--- config.mk ---
export PLATFORM = ihp-sg13g2
export DESIGN_NAME = mmio_core_control
export DESIGN_NICKNAME = d
export VERILOG_FILES = /design/src/rtl/mmio_ctrl_pkg.sv /design/src/rtl/pulse_stretch.sv /design/src/rtl/mmio_core_control.sv
export SDC_FILE = /design/constraint.sdc
export NUM_CORES = 1
export LEC_CHECK = 0
export CORE_MARGIN = 17
export CORE_UTILIZATION = 55
export DETAILED_ROUTE_END_ITERATION = 10
export DONT_BUFFER_PORTS = 1
export GPL_TIMING_DRIVEN = 0
export PLACE_DENSITY = 0.77
export RECOVER_POWER = 100
export SLEW_MARGIN = 0
export SYNTH_ARGS = -nofsm -noshare
export SYNTH_HDL_FRONTEND = slang
export SYNTH_SLANG_ARGS = --single-unit
--- constraint.sdc ---
create_clock -name clk -period 0.8 [get_ports clk]
set_input_delay 0.12 -clock clk [delete_from_list [all_inputs] [get_ports clk]]
set_output_delay 0.12 -clock clk [all_outputs]
set_load 0.03 [all_outputs]
--- src/rtl/mmio_ctrl_pkg.sv ---
// Shared register map and FSM encoding for the MMIO core-control block.
package mmio_ctrl_pkg;

  localparam int unsigned REG_CTRL      = 0;
  localparam int unsigned REG_STATUS    = 1;
  localparam int unsigned REG_CORE_EN   = 2;
  localparam int unsigned REG_IRQ_EN    = 3;
  localparam int unsigned REG_FRAME_CNT = 4;

  typedef enum logic [1:0] {
    ST_IDLE  = 2'd0,
    ST_START = 2'd1,
    ST_RUN   = 2'd2
  } state_t;

endpackage

--- src/rtl/pulse_stretch.sv ---
// Retriggerable pulse generator: a trigger produces PULSE_LEN high cycles starting
// on the next cycle; a new trigger restarts the full length.
module pulse_stretch #(
  parameter int unsigned PULSE_LEN = 20
) (
  input  logic clk,
  input  logic reset,
  input  logic trigger,
  output logic pulse,
  output logic last
);

  localparam int unsigned CW = $clog2(PULSE_LEN + 1);

  logic [CW-1:0] cnt_q, cnt_d;

  always_comb begin
    cnt_d = cnt_q;
    if (trigger)
      cnt_d = CW'(PULSE_LEN);
    else if (cnt_q != '0)
      cnt_d = cnt_q - CW'(1);
  end

  always_ff @(posedge clk) begin
    if (reset) cnt_q <= '0;
    else       cnt_q <= cnt_d;
  end

  assign pulse = (cnt_q != '0);
  // Final high cycle; lets an owner leave its state exactly as the pulse ends.
  assign last  = (cnt_q == CW'(1));

endmodule

--- src/rtl/mmio_core_control.sv ---
// Host-facing control block for the shader cores: register file, start/run FSM,
// frame counter and done/interrupt handling.
module mmio_core_control
  import mmio_ctrl_pkg::*;
#(
  parameter int unsigned WIDTH     = 8,
  parameter int unsigned CORE_NUM  = 4,
  parameter int unsigned ADDR_W    = 3,
  parameter int unsigned PULSE_LEN = 20
) (
  input  logic                clk,
  input  logic                reset,
  input  logic [ADDR_W-1:0]   address,
  input  logic                read,
  input  logic                write,
  input  logic [WIDTH-1:0]    data_write,
  output logic [WIDTH-1:0]    data_read,
  input  logic                done_in,
  output logic                start_pulse,
  output logic                clear_done,
  output logic [CORE_NUM-1:0] core_en,
  output logic                irq
);

  state_t state_q, state_d;

  logic                done_prev_q;
  logic                done_sticky_q, done_sticky_d;
  logic                irq_en_q, irq_en_d;
  logic [CORE_NUM-1:0] core_en_q, core_en_d;
  logic [WIDTH-1:0]    frame_cnt_q, frame_cnt_d;
  logic [WIDTH-1:0]    data_read_q, data_read_d;
  logic [WIDTH-1:0]    rd_val;

  logic busy, ctrl_start, status_clear, done_rise, start_last;
  logic unused_clear_last;

  assign busy         = (state_q != ST_IDLE);
  assign ctrl_start   = write && (address == ADDR_W'(REG_CTRL)) && data_write[0]
                        && !busy && (core_en_q != '0);
  assign status_clear = write && (address == ADDR_W'(REG_STATUS)) && data_write[0];
  assign done_rise    = (state_q == ST_RUN) && done_in && !done_prev_q;

  pulse_stretch #(.PULSE_LEN(PULSE_LEN)) u_start_pulse (
    .clk     (clk),
    .reset   (reset),
    .trigger (ctrl_start),
    .pulse   (start_pulse),
    .last    (start_last)
  );

  pulse_stretch #(.PULSE_LEN(PULSE_LEN)) u_clear_done (
    .clk     (clk),
    .reset   (reset),
    .trigger (status_clear),
    .pulse   (clear_done),
    .last    (unused_clear_last)
  );

  always_comb begin
    state_d = state_q;
    case (state_q)
      ST_IDLE:  if (ctrl_start) state_d = ST_START;
      ST_START: if (start_last) state_d = ST_RUN;
      ST_RUN:   if (done_rise)  state_d = ST_IDLE;
      default:  state_d = ST_IDLE;
    endcase
  end

  always_comb begin
    rd_val = '0;
    case (address)
      ADDR_W'(REG_CTRL): begin
        rd_val[1] = done_sticky_q;
        rd_val[0] = busy;
      end
      ADDR_W'(REG_STATUS):    rd_val[0] = done_sticky_q;
      ADDR_W'(REG_CORE_EN):   rd_val[CORE_NUM-1:0] = core_en_q;
      ADDR_W'(REG_IRQ_EN):    rd_val[0] = irq_en_q;
      ADDR_W'(REG_FRAME_CNT): rd_val = frame_cnt_q;
      default: ;
    endcase
  end

  always_comb begin
    done_sticky_d = done_sticky_q;
    irq_en_d      = irq_en_q;
    core_en_d     = core_en_q;
    frame_cnt_d   = frame_cnt_q;
    data_read_d   = data_read_q;

    // Set is applied last so a done edge beats a simultaneous host clear.
    if (status_clear || ctrl_start) done_sticky_d = 1'b0;
    if (done_rise) begin
      done_sticky_d = 1'b1;
      frame_cnt_d   = frame_cnt_q + WIDTH'(1);
    end

    if (write && (address == ADDR_W'(REG_CORE_EN)) && !busy)
      core_en_d = CORE_NUM'(data_write);
    if (write && (address == ADDR_W'(REG_IRQ_EN)))
      irq_en_d = data_write[0];

    if (read) data_read_d = rd_val;
  end

  always_ff @(posedge clk) begin
    if (reset) begin
      state_q       <= ST_IDLE;
      done_prev_q   <= 1'b0;
      done_sticky_q <= 1'b0;
      irq_en_q      <= 1'b0;
      core_en_q     <= '1;
      frame_cnt_q   <= '0;
      data_read_q   <= '0;
    end else begin
      state_q       <= state_d;
      done_prev_q   <= done_in;
      done_sticky_q <= done_sticky_d;
      irq_en_q      <= irq_en_d;
      core_en_q     <= core_en_d;
      frame_cnt_q   <= frame_cnt_d;
      data_read_q   <= data_read_d;
    end
  end

  assign data_read = data_read_q;
  assign core_en   = core_en_q;
  assign irq       = done_sticky_q & irq_en_q;

endmodule
# Yosys cells after proc, flatten, opt, wreduce, memory -nomap -nowiden
# Cells that the tools add are included.
[classes]
n_addsub = 3
eq_ne = 10
muxes = 14
bitwise = 1
reduce_logical = 26
[op_table]
columns = ["operator", "count"]
rows = [
  ["5-bit 2-to-1 mux", 4],
  ["1-bit logical AND", 11],
  ["5-bit nonzero test", 2],
  ["5-bit by 1-bit subtractor with 5-bit output (second input constant)", 2],
  ["8-bit by 1-bit adder with 8-bit output (second input constant)", 1],
  ["2-bit nonzero test", 4],
  ["3-bit by 2-bit == test with 1-bit output (second input constant)", 2],
  ["2-bit 2-to-1 mux", 3],
  ["2-bit != test (second input constant)", 3],
  ["2-bit one-hot mux with 3 select lines", 1],
  ["5-bit by 1-bit == test with 1-bit output (second input constant)", 1],
  ["1-bit one-hot mux with 5 select lines", 1],
  ["4-bit 2-to-1 mux", 1],
  ["2-bit one-hot mux with 2 select lines", 1],
  ["4-bit nonzero test", 1],
  ["2-bit OR reduction", 2],
  ["3-bit by 1-bit == test with 1-bit output (second input constant)", 1],
  ["3-bit == test (second input constant)", 1],
  ["3-bit logical NOT", 1],
  ["1-bit one-hot mux with 3 select lines", 1],
  ["3-bit AND reduction", 1],
  ["2-bit by 1-bit == test with 1-bit output (second input constant)", 1],
  ["2-bit == test (second input constant)", 1],
  ["1-bit logical NOT", 2],
  ["4 further kinds", 5],
]
[totals]
ff_bits = 35
input_bits = 16
out_inout_bits = 15
elab_cells = 65

# Logic depth before layout (Yosys ltp)
# Gate-level depths: netlist of the first run.
[depth]
depth_word = 8
depth_mapped = 5
mapped_depth_nobuf = 4

# By module
# Synthesis of the first run repeated with hierarchy kept, for this count alone.
[unflattened]
cells_unflattened = 186
area_unflattened_um2 = 3213.0
[modules_own_cells]
columns = ["mod", "instances", "cells_each", "area_each_um2", "seq_area_each_um2"]
rows = [
  ["mmio_core_control", 1, 134, 2305.8, 1224.7],
  ["pulse_stretch", 2, 26, 453.6, 244.9],
]

# Least setup slack after synthesis of the first run
# OpenSTA, ideal clock, no wires.
[synth_path]
kind = "register -> register"
start = "register core_en_q[3], in the netlist core_en[3]"
end = "register u_start_pulse.cnt_q[0]"
setup_time_ns = 0.126
t_arrival_ns = 0.774
required_time_ns = 0.674
path_slack_ns = -0.099
stages_incl_launch_ff = 5
path_buffers = 0
synth_period_minus_slack_ns = 0.899
cell_sequence = "dfrbpq_1 -> or4_1 -> and4_2 -> or2_2 -> nor3_2"
[synth_via]
elab_chain_len = 3
[synth_rtl]
columns = ["element", "line", "text"]
rows = [
  ["from (decl)", "mmio_core_control.sv:30", "logic [CORE_NUM-1:0] core_en_q, core_en_d;"],
  ["from (signal assigned)", "mmio_core_control.sv:121", "core_en_q <= core_en_d;"],
  ["4-bit nonzero test", "mmio_core_control.sv:40", "&& !busy && (core_en_q != '0);"],
  ["1-bit logical AND", "mmio_core_control.sv:40", ""],
  ["2-bit OR reduction (no source line)", "-", ""],
  ["to (signal assigned)", "pulse_stretch.sv:27", "else cnt_q <= cnt_d;"],
  ["to (decl)", "pulse_stretch.sv:15", "logic [CW-1:0] cnt_q, cnt_d;"],
]
# Every way passes these cells.
# A chain may end at the register's enable or synchronous reset.

# Final worst setup path of the first run
[layout_path]
start = "register core_en_q[2], in the netlist core_en[2]"
end = "register u_start_pulse.cnt_q[0]"
# The elaborated chain is that of the path after synthesis.

==> metrics.json, run 1 <==
{
  "timing.setup.critical_path_class": {"value": "flop to flop"},
  "place_inst": {"value": 227},
  "highest_count_cells_in_the_layout_ignoring_fill_and_taps": {"value": "35 x sg13g2_tiehi, 25 x sg13g2_buf_1, 22 x sg13g2_nor2_1, 19 x sg13g2_dfrbpq_1, 16 x sg13g2_dfrbpq_2"},
  "drt-pass1-iter-count": {"value": 4},
  "timing.final.ws_setup": {"value": -144, "unit": "ps"},
  "p_seq_frac": {"value": 0.698},
  "cts.sinks": {"value": 35},
  "start_kind": {"value": "flop"},
  "ys_seq_elements": {"value": 35},
  "most_common_library_cell_in_the_layout_ignoring_fill_and_taps": {"value": "sg13g2_tiehi"},
  "power.share.switching": {"value": 0.161},
  "status": {"value": "complete, but fails checks"},
  "placeable_core_region": {"value": 5410, "unit": "sq um"},
  "gp_congestion": {"value": 0.457},
  "finClkSkew": {"value": 5.49, "unit": "ps"},
  "maxClockFrequency": {"value": 1060, "unit": "MHz"},
  "timing.rr.end": {"value": "u_start_pulse.cnt_q[0]"},
  "synthDominantAreaCellType": {"value": "sg13g2_dfrbpq_1"},
  "critical_path_cell_with_the_highest_stage_delay": {"value": "sg13g2_dfrbpq_2"},
  "layout_worst_path_cycle_share": {"value": 1.18},
  "placement.io_buffers": {"value": 0},
  "via_per_inst": {"value": 5.80},
  "dp_hpwl": {"value": 4060, "unit": "um"},
  "chipWidth": {"value": 110, "unit": "um"},
  "cts_tree": {"value": "done"},
  "start_util": {"value": 0.583},
  "setup_repair_after_global_routing_missed_its_margin": {"value": "yes"},
  "synth_cell_type_count": {"value": 29},
  "final_cell_count_no_fill": {"value": 268},
  "total_die_area": {"value": 12000, "unit": "sq um"},
  "dr.first_iter.drc_count": {"value": 111},
  "finalHoldViolations": {"value": 0},
  "final_setup_violations": {"value": 22},
  "synth-seq-area-share": {"value": 0.543},
  "antenna_violating_nets_post_route": {"value": 0},
  "total_power_divided_by_cell_area": {"value": 839, "unit": "nW/um^2"},
  "synthesis.area": {"value": 3160, "unit": "sq um"},
  "ys.flop_type": {"value": "sg13g2_dfrbpq_1"},
  "grt_pass1_vias": {"value": 1503},
  "timing.slew.headroom": {"value": 0.869},
  "failed_checks": {"value": "negative setup slack"},
  "hold_class": {"value": "input port to flop"},
  "fp.dieH": {"value": 110, "unit": "um"},
  "drc_errors": {"value": 0},
  "portion_of_total_power_attributed_to_the_clock_network": {"value": 0.248},
  "power.internal": {"value": 0.00288, "unit": "W"},
  "vdd_ir_drop_max": {"value": 4910, "unit": "uV"},
  "antennaDiodeCount": {"value": 0},
  "rows": {"value": 19},
  "boundaryPins": {"value": 31},
  "area.sequential": {"value": 1740, "unit": "sq um"},
  "max-cap-violations": {"value": 0},
  "nNetsFinal": {"value": 281},
  "cts_root_buf": {"value": "sg13g2_buf_4"},
  "placement.cell_area": {"value": 3460, "unit": "sq um"},
  "global_route_wire_length_before_repair": {"value": 9760, "unit": "um"},
  "avgSynthCellArea": {"value": 16.9, "unit": "sq um"},
  "htree_num_levels": {"value": 3},
  "finalCriticalPeriod": {"value": 944, "unit": "ps"},
  "setup.reg_to_reg.worst_slack": {"value": -140, "unit": "ps"},
  "cts_made_buffers": {"value": 9},
  "area_delta_synth_final": {"value": 29.6, "unit": "%"},
  "worst-r2r-cell-count": {"value": 4},
  "overall_routed_net_length": {"value": 6050, "unit": "um"},
  "gate_power_share": {"value": 0.054},
  "overflow": {"value": 0},
  "post_synth_main_area_contributors": {"value": "sg13g2_dfrbpq_1 54%, sg13g2_nor2_1 6.0%, sg13g2_nor2b_1 4.0%"},
  "synthDominantCellAreaShare": {"value": 0.543},
  "track_usage": {"value": 0.0728},
  "num_tap_cells": {"value": 0},
  "hold_start": {"value": "read"},
  "worst_setup_path_end_kind": {"value": "flop"},
  "worstHoldPathCells": {"value": 2},
  "insertion_delay": {"value": 220, "unit": "ps"},
  "post_route_cells_drive_above_1_share": {"value": 0.246},
  "power_switching": {"value": 0.000553, "unit": "W"},
  "initial_antenna_violation_count": {"value": 0},
  "critical_path_cell_by_cell": {"value": "or4_1, and4_2, or2_2, nor3_2"},
  "worstReg2RegStart": {"value": "core_en[2]"},
  "netlist_instances": {"value": 187},
  "cp_data_required_time": {"value": 900, "unit": "ps"},
  "cp_slowest_stage_delay": {"value": 240, "unit": "ps"},
  "synthesis.yosys.warnings": {"value": 1},
  "leakagePower": {"value": 112, "unit": "nW"},
  "cp_data_arrival_time": {"value": 1040, "unit": "ps"},
  "report.final.slew_viol_count": {"value": 0},
  "multi_input_area": {"value": 1490, "unit": "sq um"},
  "cts-root-to-sink-buffers": {"value": 2},
  "wl_per_cell": {"value": 22.6, "unit": "um"},
  "num-fill-cells": {"value": 203},
  "placement.setup.worst_slack": {"value": -238, "unit": "ps"},
  "critical_path_peak_fanout": {"value": 5},
  "grt_start_max_net_pins": {"value": 9},
  "clk_pin_slew_worst_paths": {"value": 40, "unit": "ps"},
  "pins_over_their_fanout_limit": {"value": 0},
  "dr_total_vias": {"value": 1555},
  "worst_slew_pin_slew": {"value": 329, "unit": "ps"},
  "min_to": {"value": "data_read[0]"},
  "postLayoutCellArea": {"value": 4090, "unit": "sq um"}
}
-- cell usage after synthesis (2+ instances only) --
master,instances
sg13g2_a21oi_1,11
sg13g2_a22oi_1,7
sg13g2_and2_1,5
sg13g2_buf_1,4
sg13g2_dfrbpq_1,35
sg13g2_inv_1,8
sg13g2_mux2_1,3
sg13g2_nand2_1,8
sg13g2_nand2b_1,5
sg13g2_nand2b_2,2
sg13g2_nand3_1,6
sg13g2_nor2_1,26
sg13g2_nor2b_1,14
sg13g2_nor3_1,11
sg13g2_nor4_1,6
sg13g2_o21ai_1,14
sg13g2_or2_1,2
sg13g2_or4_1,2
sg13g2_xnor2_1,8
-- worst max path at each step --
| stage | startpoint | endpoint | slack, ps | cells past startpoint |
|---|---|---|---|---|
| after floorplan | core_en[3] | u_start_pulse.cnt_q[0] | -40 | 4 |
| after global placement | frame_cnt_q[0] | frame_cnt_q[7] | -150 | 4 |
| after detailed placement | frame_cnt_q[0] | frame_cnt_q[7] | -240 | 4 |
| after CTS | core_en[2] | u_start_pulse.cnt_q[1] | -120 | 4 |
| after global routing | state_q[0] | core_en[2] | -170 | 5 |
| final | core_en[2] | u_start_pulse.cnt_q[0] | -140 | 4 |
-- critical path, delay by kind of cell (launching register included) --
kind | cells | cell delay [ps]
and+or+nand+nor | 4 | 580
DFF | 1 | 240
-- routing by layer --
| metal | vias to the layer above | track usage | wire, um |
|---|---|---|---|
| Metal3 | 50 | 0.101 | 2430 |
| Metal1 | 794 | - | - |
| Metal4 | 0 | 0 | 323 |
| Metal2 | 711 | 0.204 | 3300 |
| Metal5 | - | 0 | 0 |
-- kinds of logic after synthesis --
logic type,after synthesis,share of synthesized area
AO/OA/AOI/OAI,33,0.101
multiplexers,3,0.0173
XOR/XNOR,8,0.0368
flip-flops,35,0.543
other,1,0.00230
buffers and inverters,14,0.0305
AND/OR/NAND/NOR,93,0.269
-- power by group through the flow --
stage / combinational [W] / clock (W) / sequential (W)
3_5_place_dp: 0.000143 / 0 / 0.00242
6_report: 0.000187 / 0.000851 / 0.00239
3_3_place_gp: 0.000132 / 0 / 0.00242
5_1_grt: 0.000207 / 0.000949 / 0.00239
2_1_floorplan: 0.000116 / 0 / 0.00241
4_1_cts: 0.000172 / 0.000859 / 0.00239
-- through the flow --
step | total power (W) | hold WS (ps) | util | setup TNS, ps
2_1_floorplan | 0.00253 | 192 | - | -197
5_1_grt | 0.00355 | 28.4 | 0.755 | -3040
3_3_place_gp | 0.00255 | 198 | 0.632 | -1260
6_report | 0.00343 | 41.7 | 0.755 | -1820
4_1_cts | 0.00342 | 32.1 | 0.732 | -1220
3_5_place_dp | 0.00256 | 199 | 0.640 | -3640
-- repair_timing --
item	in CTS	in global routing
setup buffers	21	5
hold buffers	2	0
endpoints found under the hold margin	2	0
pin swaps	12	15
gates resized for setup	34	18
setup endpoints to repair	23	26
-- sequential cells by signal, indices dropped and copies added (netlist names) --
name	flops
data_read	8
frame_cnt_q	8
u_clear_done.cnt_q	5
u_start_pulse.cnt_q	5
core_en	4
state_q	2
done_prev_q	1
done_sticky_q	1
irq_en_q	1
-- layout make-up --
class	instances	share of cell area
clock buffers	9	0.0320
flip-flops and latches	35	0.427
clock inverters	5	0.00666
inverters	8	0.0111
repair buffers	34	0.0888
tie cells	35	0.0621
plain buffers	5	0.00932
multi-input cells	137	0.364
Note: power is estimated with default switching activity, not from simulation.
==> run 2, diff against run 1 <==
--- a/config.mk
+++ b/config.mk
@@ -12,6 +12,7 @@
 export GPL_TIMING_DRIVEN = 0
 export PLACE_DENSITY = 0.77
 export RECOVER_POWER = 100
+export SKIP_LAST_GASP = 1
 export SLEW_MARGIN = 0
 export SYNTH_ARGS = -nofsm -noshare
 export SYNTH_HDL_FRONTEND = slang
==> run 2 against run 1 <==
Net effect: the flow still finishes with violations (negative setup slack); non-clock buffer count unchanged; register-to-register slack barely moved; hold slack better by 2.2 ps; combinational power about the same; critical path type unchanged; critical endpoint unchanged.
==> metrics.json, run 2 (same netlist as run 1, synthesis figures left out) <==
{
  "status": {"value": "complete, but fails checks"},
  "failed_checks": {"value": "negative setup slack"},
  "critical_path_cell_with_the_highest_stage_delay": {"value": "sg13g2_dfrbpq_2"},
  "leakagePower": {"value": 113, "unit": "nW"},
  "worst_slew_pin_slew": {"value": 308, "unit": "ps"},
  "placeable_core_region": {"value": 5410, "unit": "sq um"},
  "grt_start_max_net_pins": {"value": 9},
  "cts_made_buffers": {"value": 9},
  "antennaDiodeCount": {"value": 0},
  "setup.reg_to_reg.worst_slack": {"value": -140, "unit": "ps"},
  "most_common_library_cell_in_the_layout_ignoring_fill_and_taps": {"value": "sg13g2_tiehi"},
  "hold_class": {"value": "input port to flop"},
  "route.metal4.wl": {"value": 389, "unit": "um"},
  "insertion_delay": {"value": 220, "unit": "ps"},
  "layout_worst_path_cycle_share": {"value": 1.18},
  "critPathTopFamily": {"value": "simple AND/OR/NAND/NOR gates"},
  "dr_total_vias": {"value": 1565},
  "critical_path_peak_fanout": {"value": 5},
  "placement.io_buffers": {"value": 0},
  "chipWidth": {"value": 110, "unit": "um"},
  "nNetsFinal": {"value": 281},
  "cts_tree": {"value": "done"},
  "total_power_divided_by_cell_area": {"value": 840, "unit": "nW/um^2"},
  "cts.sinks": {"value": 35},
  "cp_data_required_time": {"value": 890, "unit": "ps"},
  "route.layer.metal2.wl": {"value": 3230, "unit": "um"},
  "pins_over_their_fanout_limit": {"value": 0},
  "critical_path_cell_by_cell": {"value": "or4_1, and4_2, or2_2, nor3_2"},
  "dr.first_iter.drc_count": {"value": 120},
  "cp_slowest_stage_delay": {"value": 240, "unit": "ps"},
  "clk_pin_slew_worst_paths": {"value": 40, "unit": "ps"},
  "fin_total_pwr": {"value": 0.00343, "unit": "W"},
  "start_util": {"value": 0.583},
  "total_die_area": {"value": 12000, "unit": "sq um"},
  "vdd_ir_drop_max": {"value": 5750, "unit": "uV"},
  "overall_routed_net_length": {"value": 6040, "unit": "um"},
  "min_to": {"value": "data_read[0]"},
  "worst-path-stages": {"value": 4},
  "rows": {"value": 19},
  "htree_num_levels": {"value": 3},
  "wl_per_cell": {"value": 22.5, "unit": "um"},
  "highest_count_cells_in_the_layout_ignoring_fill_and_taps": {"value": "35 x sg13g2_tiehi, 28 x sg13g2_buf_1, 22 x sg13g2_nor2_1, 19 x sg13g2_dfrbpq_1, 16 x sg13g2_dfrbpq_2"},
  "timing.final.ws_setup": {"value": -140, "unit": "ps"},
  "overflow": {"value": 0},
  "drt-pass1-iter-count": {"value": 4},
  "gp_congestion": {"value": 0.457},
  "report.final.slew_viol_count": {"value": 0},
  "worstHoldPathCells": {"value": 2},
  "grt_pass1_vias": {"value": 1499},
  "finClkSkew": {"value": 5.80, "unit": "ps"},
  "max-cap-violations": {"value": 0},
  "timing.setup.critical_path_class": {"value": "flop to flop"},
  "maxClockFrequency": {"value": 1060, "unit": "MHz"},
  "cp_data_arrival_time": {"value": 1030, "unit": "ps"},
  "buffers_and_inverters_on_the_worst_path": {"value": 0},
  "area_delta_synth_final": {"value": 29.4, "unit": "%"},
  "hold_start": {"value": "read"},
  "cts-root-to-sink-buffers": {"value": 2},
  "final_setup_violations": {"value": 22},
  "num_tap_cells": {"value": 0},
  "critPathLaunch": {"value": "core_en[2]"},
  "top_layer_used": {"value": "Metal5"},
  "worst-r2r-cell-count": {"value": 4},
  "fp.dieH": {"value": 110, "unit": "um"},
  "setup_repair_after_global_routing_missed_its_margin": {"value": "yes"},
  "via_per_inst": {"value": 5.84},
  "hold_ws": {"value": 43.9, "unit": "ps"},
  "worst_setup_path_end_kind": {"value": "flop"},
  "finalHoldViolations": {"value": 0},
  "timing.rr.end": {"value": "u_start_pulse.cnt_q[0]"},
  "metal3RoutedLength": {"value": 2370, "unit": "um"},
  "boundaryPins": {"value": 31},
  "track_usage": {"value": 0.0725},
  "finalCriticalPeriod": {"value": 940, "unit": "ps"},
  "global_route_wire_length_before_repair": {"value": 9710, "unit": "um"},
  "timing.slew.headroom": {"value": 0.877},
  "start_kind": {"value": "flop"},
  "initial_antenna_violation_count": {"value": 0},
  "post_route_cells_drive_above_1_share": {"value": 0.235},
  "cts_root_buf": {"value": "sg13g2_buf_4"},
  "dp_hpwl": {"value": 4060, "unit": "um"},
  "antenna_violating_nets_post_route": {"value": 0},
  "drc_errors": {"value": 0},
  "worstReg2RegStart": {"value": "core_en[2]"}
}
## run 2: repair_timing
item / CTS / global route
pin swaps: 11 / 13
setup buffers: 21 / 5
setup endpoints to repair: 23 / 26
gates resized for setup: 33 / 16
hold buffers: 2 / 0
hold endpoints to repair: 2 / 0
## run 2: worst register-to-register path, stage by stage (launching register included)
cell             delay, ps
sg13g2_dfrbpq_2        240
sg13g2_or4_1           230
sg13g2_and4_2          120
sg13g2_or2_2           170
sg13g2_nor3_2           70
## run 2: worst max path at each step
stage,endpoint,slack (ps)
detailed placement,frame_cnt_q[7],-240
CTS,u_start_pulse.cnt_q[1],-120
global placement,frame_cnt_q[7],-150
global route,u_start_pulse.cnt_q[2],-180
finish,u_start_pulse.cnt_q[0],-140
floorplan,u_start_pulse.cnt_q[0],-40
## run 2: final cells by class
type / instances / area [sq um]
Buffer: 5 / 38.1
Tie cell: 35 / 254
Sequential cell: 35 / 1740
Clock buffer: 9 / 131
Multi-Input combinational cell: 137 / 1490
Inverter: 8 / 45.4
Fill cell: 200 / 1330
Clock inverter: 5 / 27.2
Timing Repair Buffer: 34 / 357
## run 2: metal layers
metal | vias to the layer above | GRT usage
Metal3 | 68 | 0.101
Metal1 | 793 | -
Metal5 | - | 0
Metal4 | 4 | 0
Metal2 | 700 | 0.203
## run 2: report_power, final
group	switching [W]	internal, W
logic	0.000111	0.0000755
registers	0.0000215	0.00237
clock network	0.000420	0.000431
## run 2: per-stage QoR
stage	instance area, sq um	setup TNS [ps]	setup slack (ps)	std cells	util
after floorplan	3420	-197	-44.4	221	-
after global placement	3420	-1260	-149	221	0.632
after detailed placement	3460	-3640	-238	227	0.640
after CTS	3960	-1240	-123	263	0.731
after global routing	4080	-3120	-176	268	0.754
final	4080	-1760	-140	268	0.754
==> run 3, diff against run 2 <==
--- a/config.mk
+++ b/config.mk
@@ -6,11 +6,11 @@
 export NUM_CORES = 1
 export LEC_CHECK = 0
 export CORE_MARGIN = 17
-export CORE_UTILIZATION = 55
+export CORE_UTILIZATION = 60
 export DETAILED_ROUTE_END_ITERATION = 10
 export DONT_BUFFER_PORTS = 1
 export GPL_TIMING_DRIVEN = 0
-export PLACE_DENSITY = 0.77
+export PLACE_DENSITY = 0.82
 export RECOVER_POWER = 100
 export SKIP_LAST_GASP = 1
 export SLEW_MARGIN = 0
==> constraint.sdc (replaced) <==
create_clock -name clk -period 0.9 [get_ports clk]
set_input_delay 0.135 -clock clk [delete_from_list [all_inputs] [get_ports clk]]
set_output_delay 0.135 -clock clk [all_outputs]
set_load 0.03 [all_outputs]
==> run 3 against run 2 <==
Net effect: the run still ends with negative setup slack unresolved; maximum frequency fell by 0.62%; worst setup slack improved by 94 ps; hold slack got worse by 4.7 ps; clock power fell by 11%; critical path type unchanged; largest cell class unchanged.
==> metrics.json, run 3 (same netlist as run 1, synthesis figures left out) <==
{
  "status": {"value": "complete, but fails checks"},
  "failed_checks": {"value": "negative setup slack"},
  "highest_count_cells_in_the_layout_ignoring_fill_and_taps": {"value": "35 x sg13g2_tiehi, 24 x sg13g2_buf_1, 21 x sg13g2_nor2_1, 19 x sg13g2_dfrbpq_1, 16 x sg13g2_dfrbpq_2"},
  "total_die_area": {"value": 11300, "unit": "sq um"},
  "post_route_cells_drive_above_1_share": {"value": 0.196},
  "maxClockFrequency": {"value": 1060, "unit": "MHz"},
  "cts.sinks": {"value": 35},
  "drc_errors": {"value": 0},
  "placement.cell_area": {"value": 3450, "unit": "sq um"},
  "timing.setup.critical_path_class": {"value": "flop to flop"},
  "hold_ws": {"value": 39.2, "unit": "ps"},
  "overall_routed_net_length": {"value": 5840, "unit": "um"},
  "cp_slowest_stage_delay": {"value": 240, "unit": "ps"},
  "grt_start_max_net_pins": {"value": 9},
  "max-cap-violations": {"value": 0},
  "cp_data_arrival_time": {"value": 1040, "unit": "ps"},
  "cts_tree": {"value": "done"},
  "critical_path_cell_with_the_highest_stage_delay": {"value": "sg13g2_dfrbpq_2"},
  "placement.io_buffers": {"value": 0},
  "via_per_inst": {"value": 5.82},
  "antennaDiodeCount": {"value": 0},
  "final_setup_violations": {"value": 7},
  "timing.final.ws_setup": {"value": -46.1, "unit": "ps"},
  "num_tap_cells": {"value": 0},
  "track_usage": {"value": 0.0769},
  "buffers_and_inverters_on_the_worst_path": {"value": 0},
  "worst_setup_path_end_kind": {"value": "flop"},
  "critPathTopFamily": {"value": "simple AND/OR/NAND/NOR gates"},
  "total_power_divided_by_cell_area": {"value": 777, "unit": "nW/um^2"},
  "postLayoutCellArea": {"value": 3920, "unit": "sq um"},
  "rows": {"value": 18},
  "placeable_core_region": {"value": 4900, "unit": "sq um"},
  "initial_antenna_violation_count": {"value": 0},
  "fp.dieH": {"value": 107, "unit": "um"},
  "gp_congestion": {"value": 0.453},
  "layout_worst_path_cycle_share": {"value": 1.05},
  "cts_root_buf": {"value": "sg13g2_buf_4"},
  "timing.slew.headroom": {"value": 0.893},
  "clk_pin_slew_worst_paths": {"value": 40, "unit": "ps"},
  "critical_path_cell_by_cell": {"value": "or4_1, and4_2, or2_2, nor3_2"},
  "start_kind": {"value": "flop"},
  "worst_slew_pin_slew": {"value": 268, "unit": "ps"},
  "finalHoldViolations": {"value": 0},
  "critical_path_peak_fanout": {"value": 5},
  "nNetsFinal": {"value": 273},
  "overflow": {"value": 0},
  "report.final.slew_viol_count": {"value": 0},
  "global_route_wire_length_before_repair": {"value": 9300, "unit": "um"},
  "dp_hpwl": {"value": 4000, "unit": "um"},
  "finalCriticalPeriod": {"value": 946, "unit": "ps"},
  "chipWidth": {"value": 107, "unit": "um"},
  "boundaryPins": {"value": 31},
  "most_common_library_cell_in_the_layout_ignoring_fill_and_taps": {"value": "sg13g2_tiehi"},
  "drt-pass1-iter-count": {"value": 4},
  "antenna_violating_nets_post_route": {"value": 0},
  "cts-root-to-sink-buffers": {"value": 2},
  "vdd_ir_drop_max": {"value": 5220, "unit": "uV"},
  "start_util": {"value": 0.644},
  "insertion_delay": {"value": 230, "unit": "ps"},
  "finClkSkew": {"value": 6.36, "unit": "ps"},
  "grt_pass1_vias": {"value": 1501},
  "setup_repair_after_global_routing_missed_its_margin": {"value": "yes"},
  "pins_over_their_fanout_limit": {"value": 0},
  "leakagePower": {"value": 83.8, "unit": "nW"},
  "wl_per_cell": {"value": 22.5, "unit": "um"},
  "cts_made_buffers": {"value": 9},
  "area_delta_synth_final": {"value": 24.2, "unit": "%"},
  "htree_num_levels": {"value": 3},
  "hold_class": {"value": "input port to flop"},
  "dr.first_iter.drc_count": {"value": 105},
  "cp_data_required_time": {"value": 1000, "unit": "ps"},
  "dr_total_vias": {"value": 1513},
  "num-fill-cells": {"value": 192}
}
-- run 3: changes by cell type in the layout (fill, tap and decap cells not counted), moves of 4 or more --
cell | previous run | this run
sg13g2_buf_8 | 5 | 1
sg13g2_nor3_1 | 5 | 9
sg13g2_buf_1 | 28 | 24
sg13g2_nor3_2 | 7 | 3
-- run 3: final timing paths --
kind                       start                      to  slack (ps)  cells past startpoint
hold reg to reg   frame_cnt_q[7]          frame_cnt_q[7]         330                      2
setup reg to reg      core_en[0]  u_start_pulse.cnt_q[0]         -50                      4
hold / removal     data_write[0]              core_en[0]          40                      2
setup / recovery      core_en[0]  u_start_pulse.cnt_q[0]         -50                      4
-- run 3: repair_timing --
| item | CTS | global route |
|---|---|---|
| hold endpoints to repair | 2 | 0 |
| setup buffers | 10 | 8 |
| hold buffers | 2 | 0 |
| pin swaps | 9 | 12 |
| endpoints found under the setup margin | 18 | 19 |
| resized for setup | 20 | 16 |
-- run 3: final cells by class --
cell class | instances | area [sq um] | area share
repair buffers | 26 | 238 | 0.0606
tie cells | 35 | 254 | 0.0648
inverters | 8 | 43.5 | 0.0111
flip-flops and latches | 35 | 1740 | 0.445
clock inverters | 5 | 27.2 | 0.00694
multi-input cells | 137 | 1440 | 0.367
plain buffers | 5 | 45.4 | 0.0116
clock buffers | 9 | 131 | 0.0333
-- run 3: per-layer routing --
metal / share of wire / wire, um / global-route usage / vias up
Metal4: 0.042 / 247 / 0.00345 / 0
Metal1: - / - / - / 784
Metal3: 0.40 / 2360 / 0.112 / 50
Metal2: 0.55 / 3240 / 0.204 / 679
Metal5: 0 / 0 / 0 / -
-- run 3: report_power, final --
| group | internal (W) | switching (W) |
|---|---|---|
| clock | 0.000383 | 0.000374 |
| combinational | 0.0000641 | 0.0000940 |
| sequential | 0.00211 | 0.0000197 |
| total | 0.00256 | 0.000488 |
-- run 3: stage by stage --
step | utilization | power (W) | setup WS, ps | TNS [ps] | cells
after floorplan | - | 0.00225 | 0.710 | 0 | 221
after CTS | 0.772 | 0.00303 | -30.8 | -116 | 252
after global routing | 0.800 | 0.00314 | -94.1 | -608 | 260
after global placement | 0.694 | 0.00226 | -72.3 | -288 | 221
final | 0.800 | 0.00304 | -46.1 | -152 | 260
after detailed placement | 0.703 | 0.00227 | -98.7 | -810 | 227
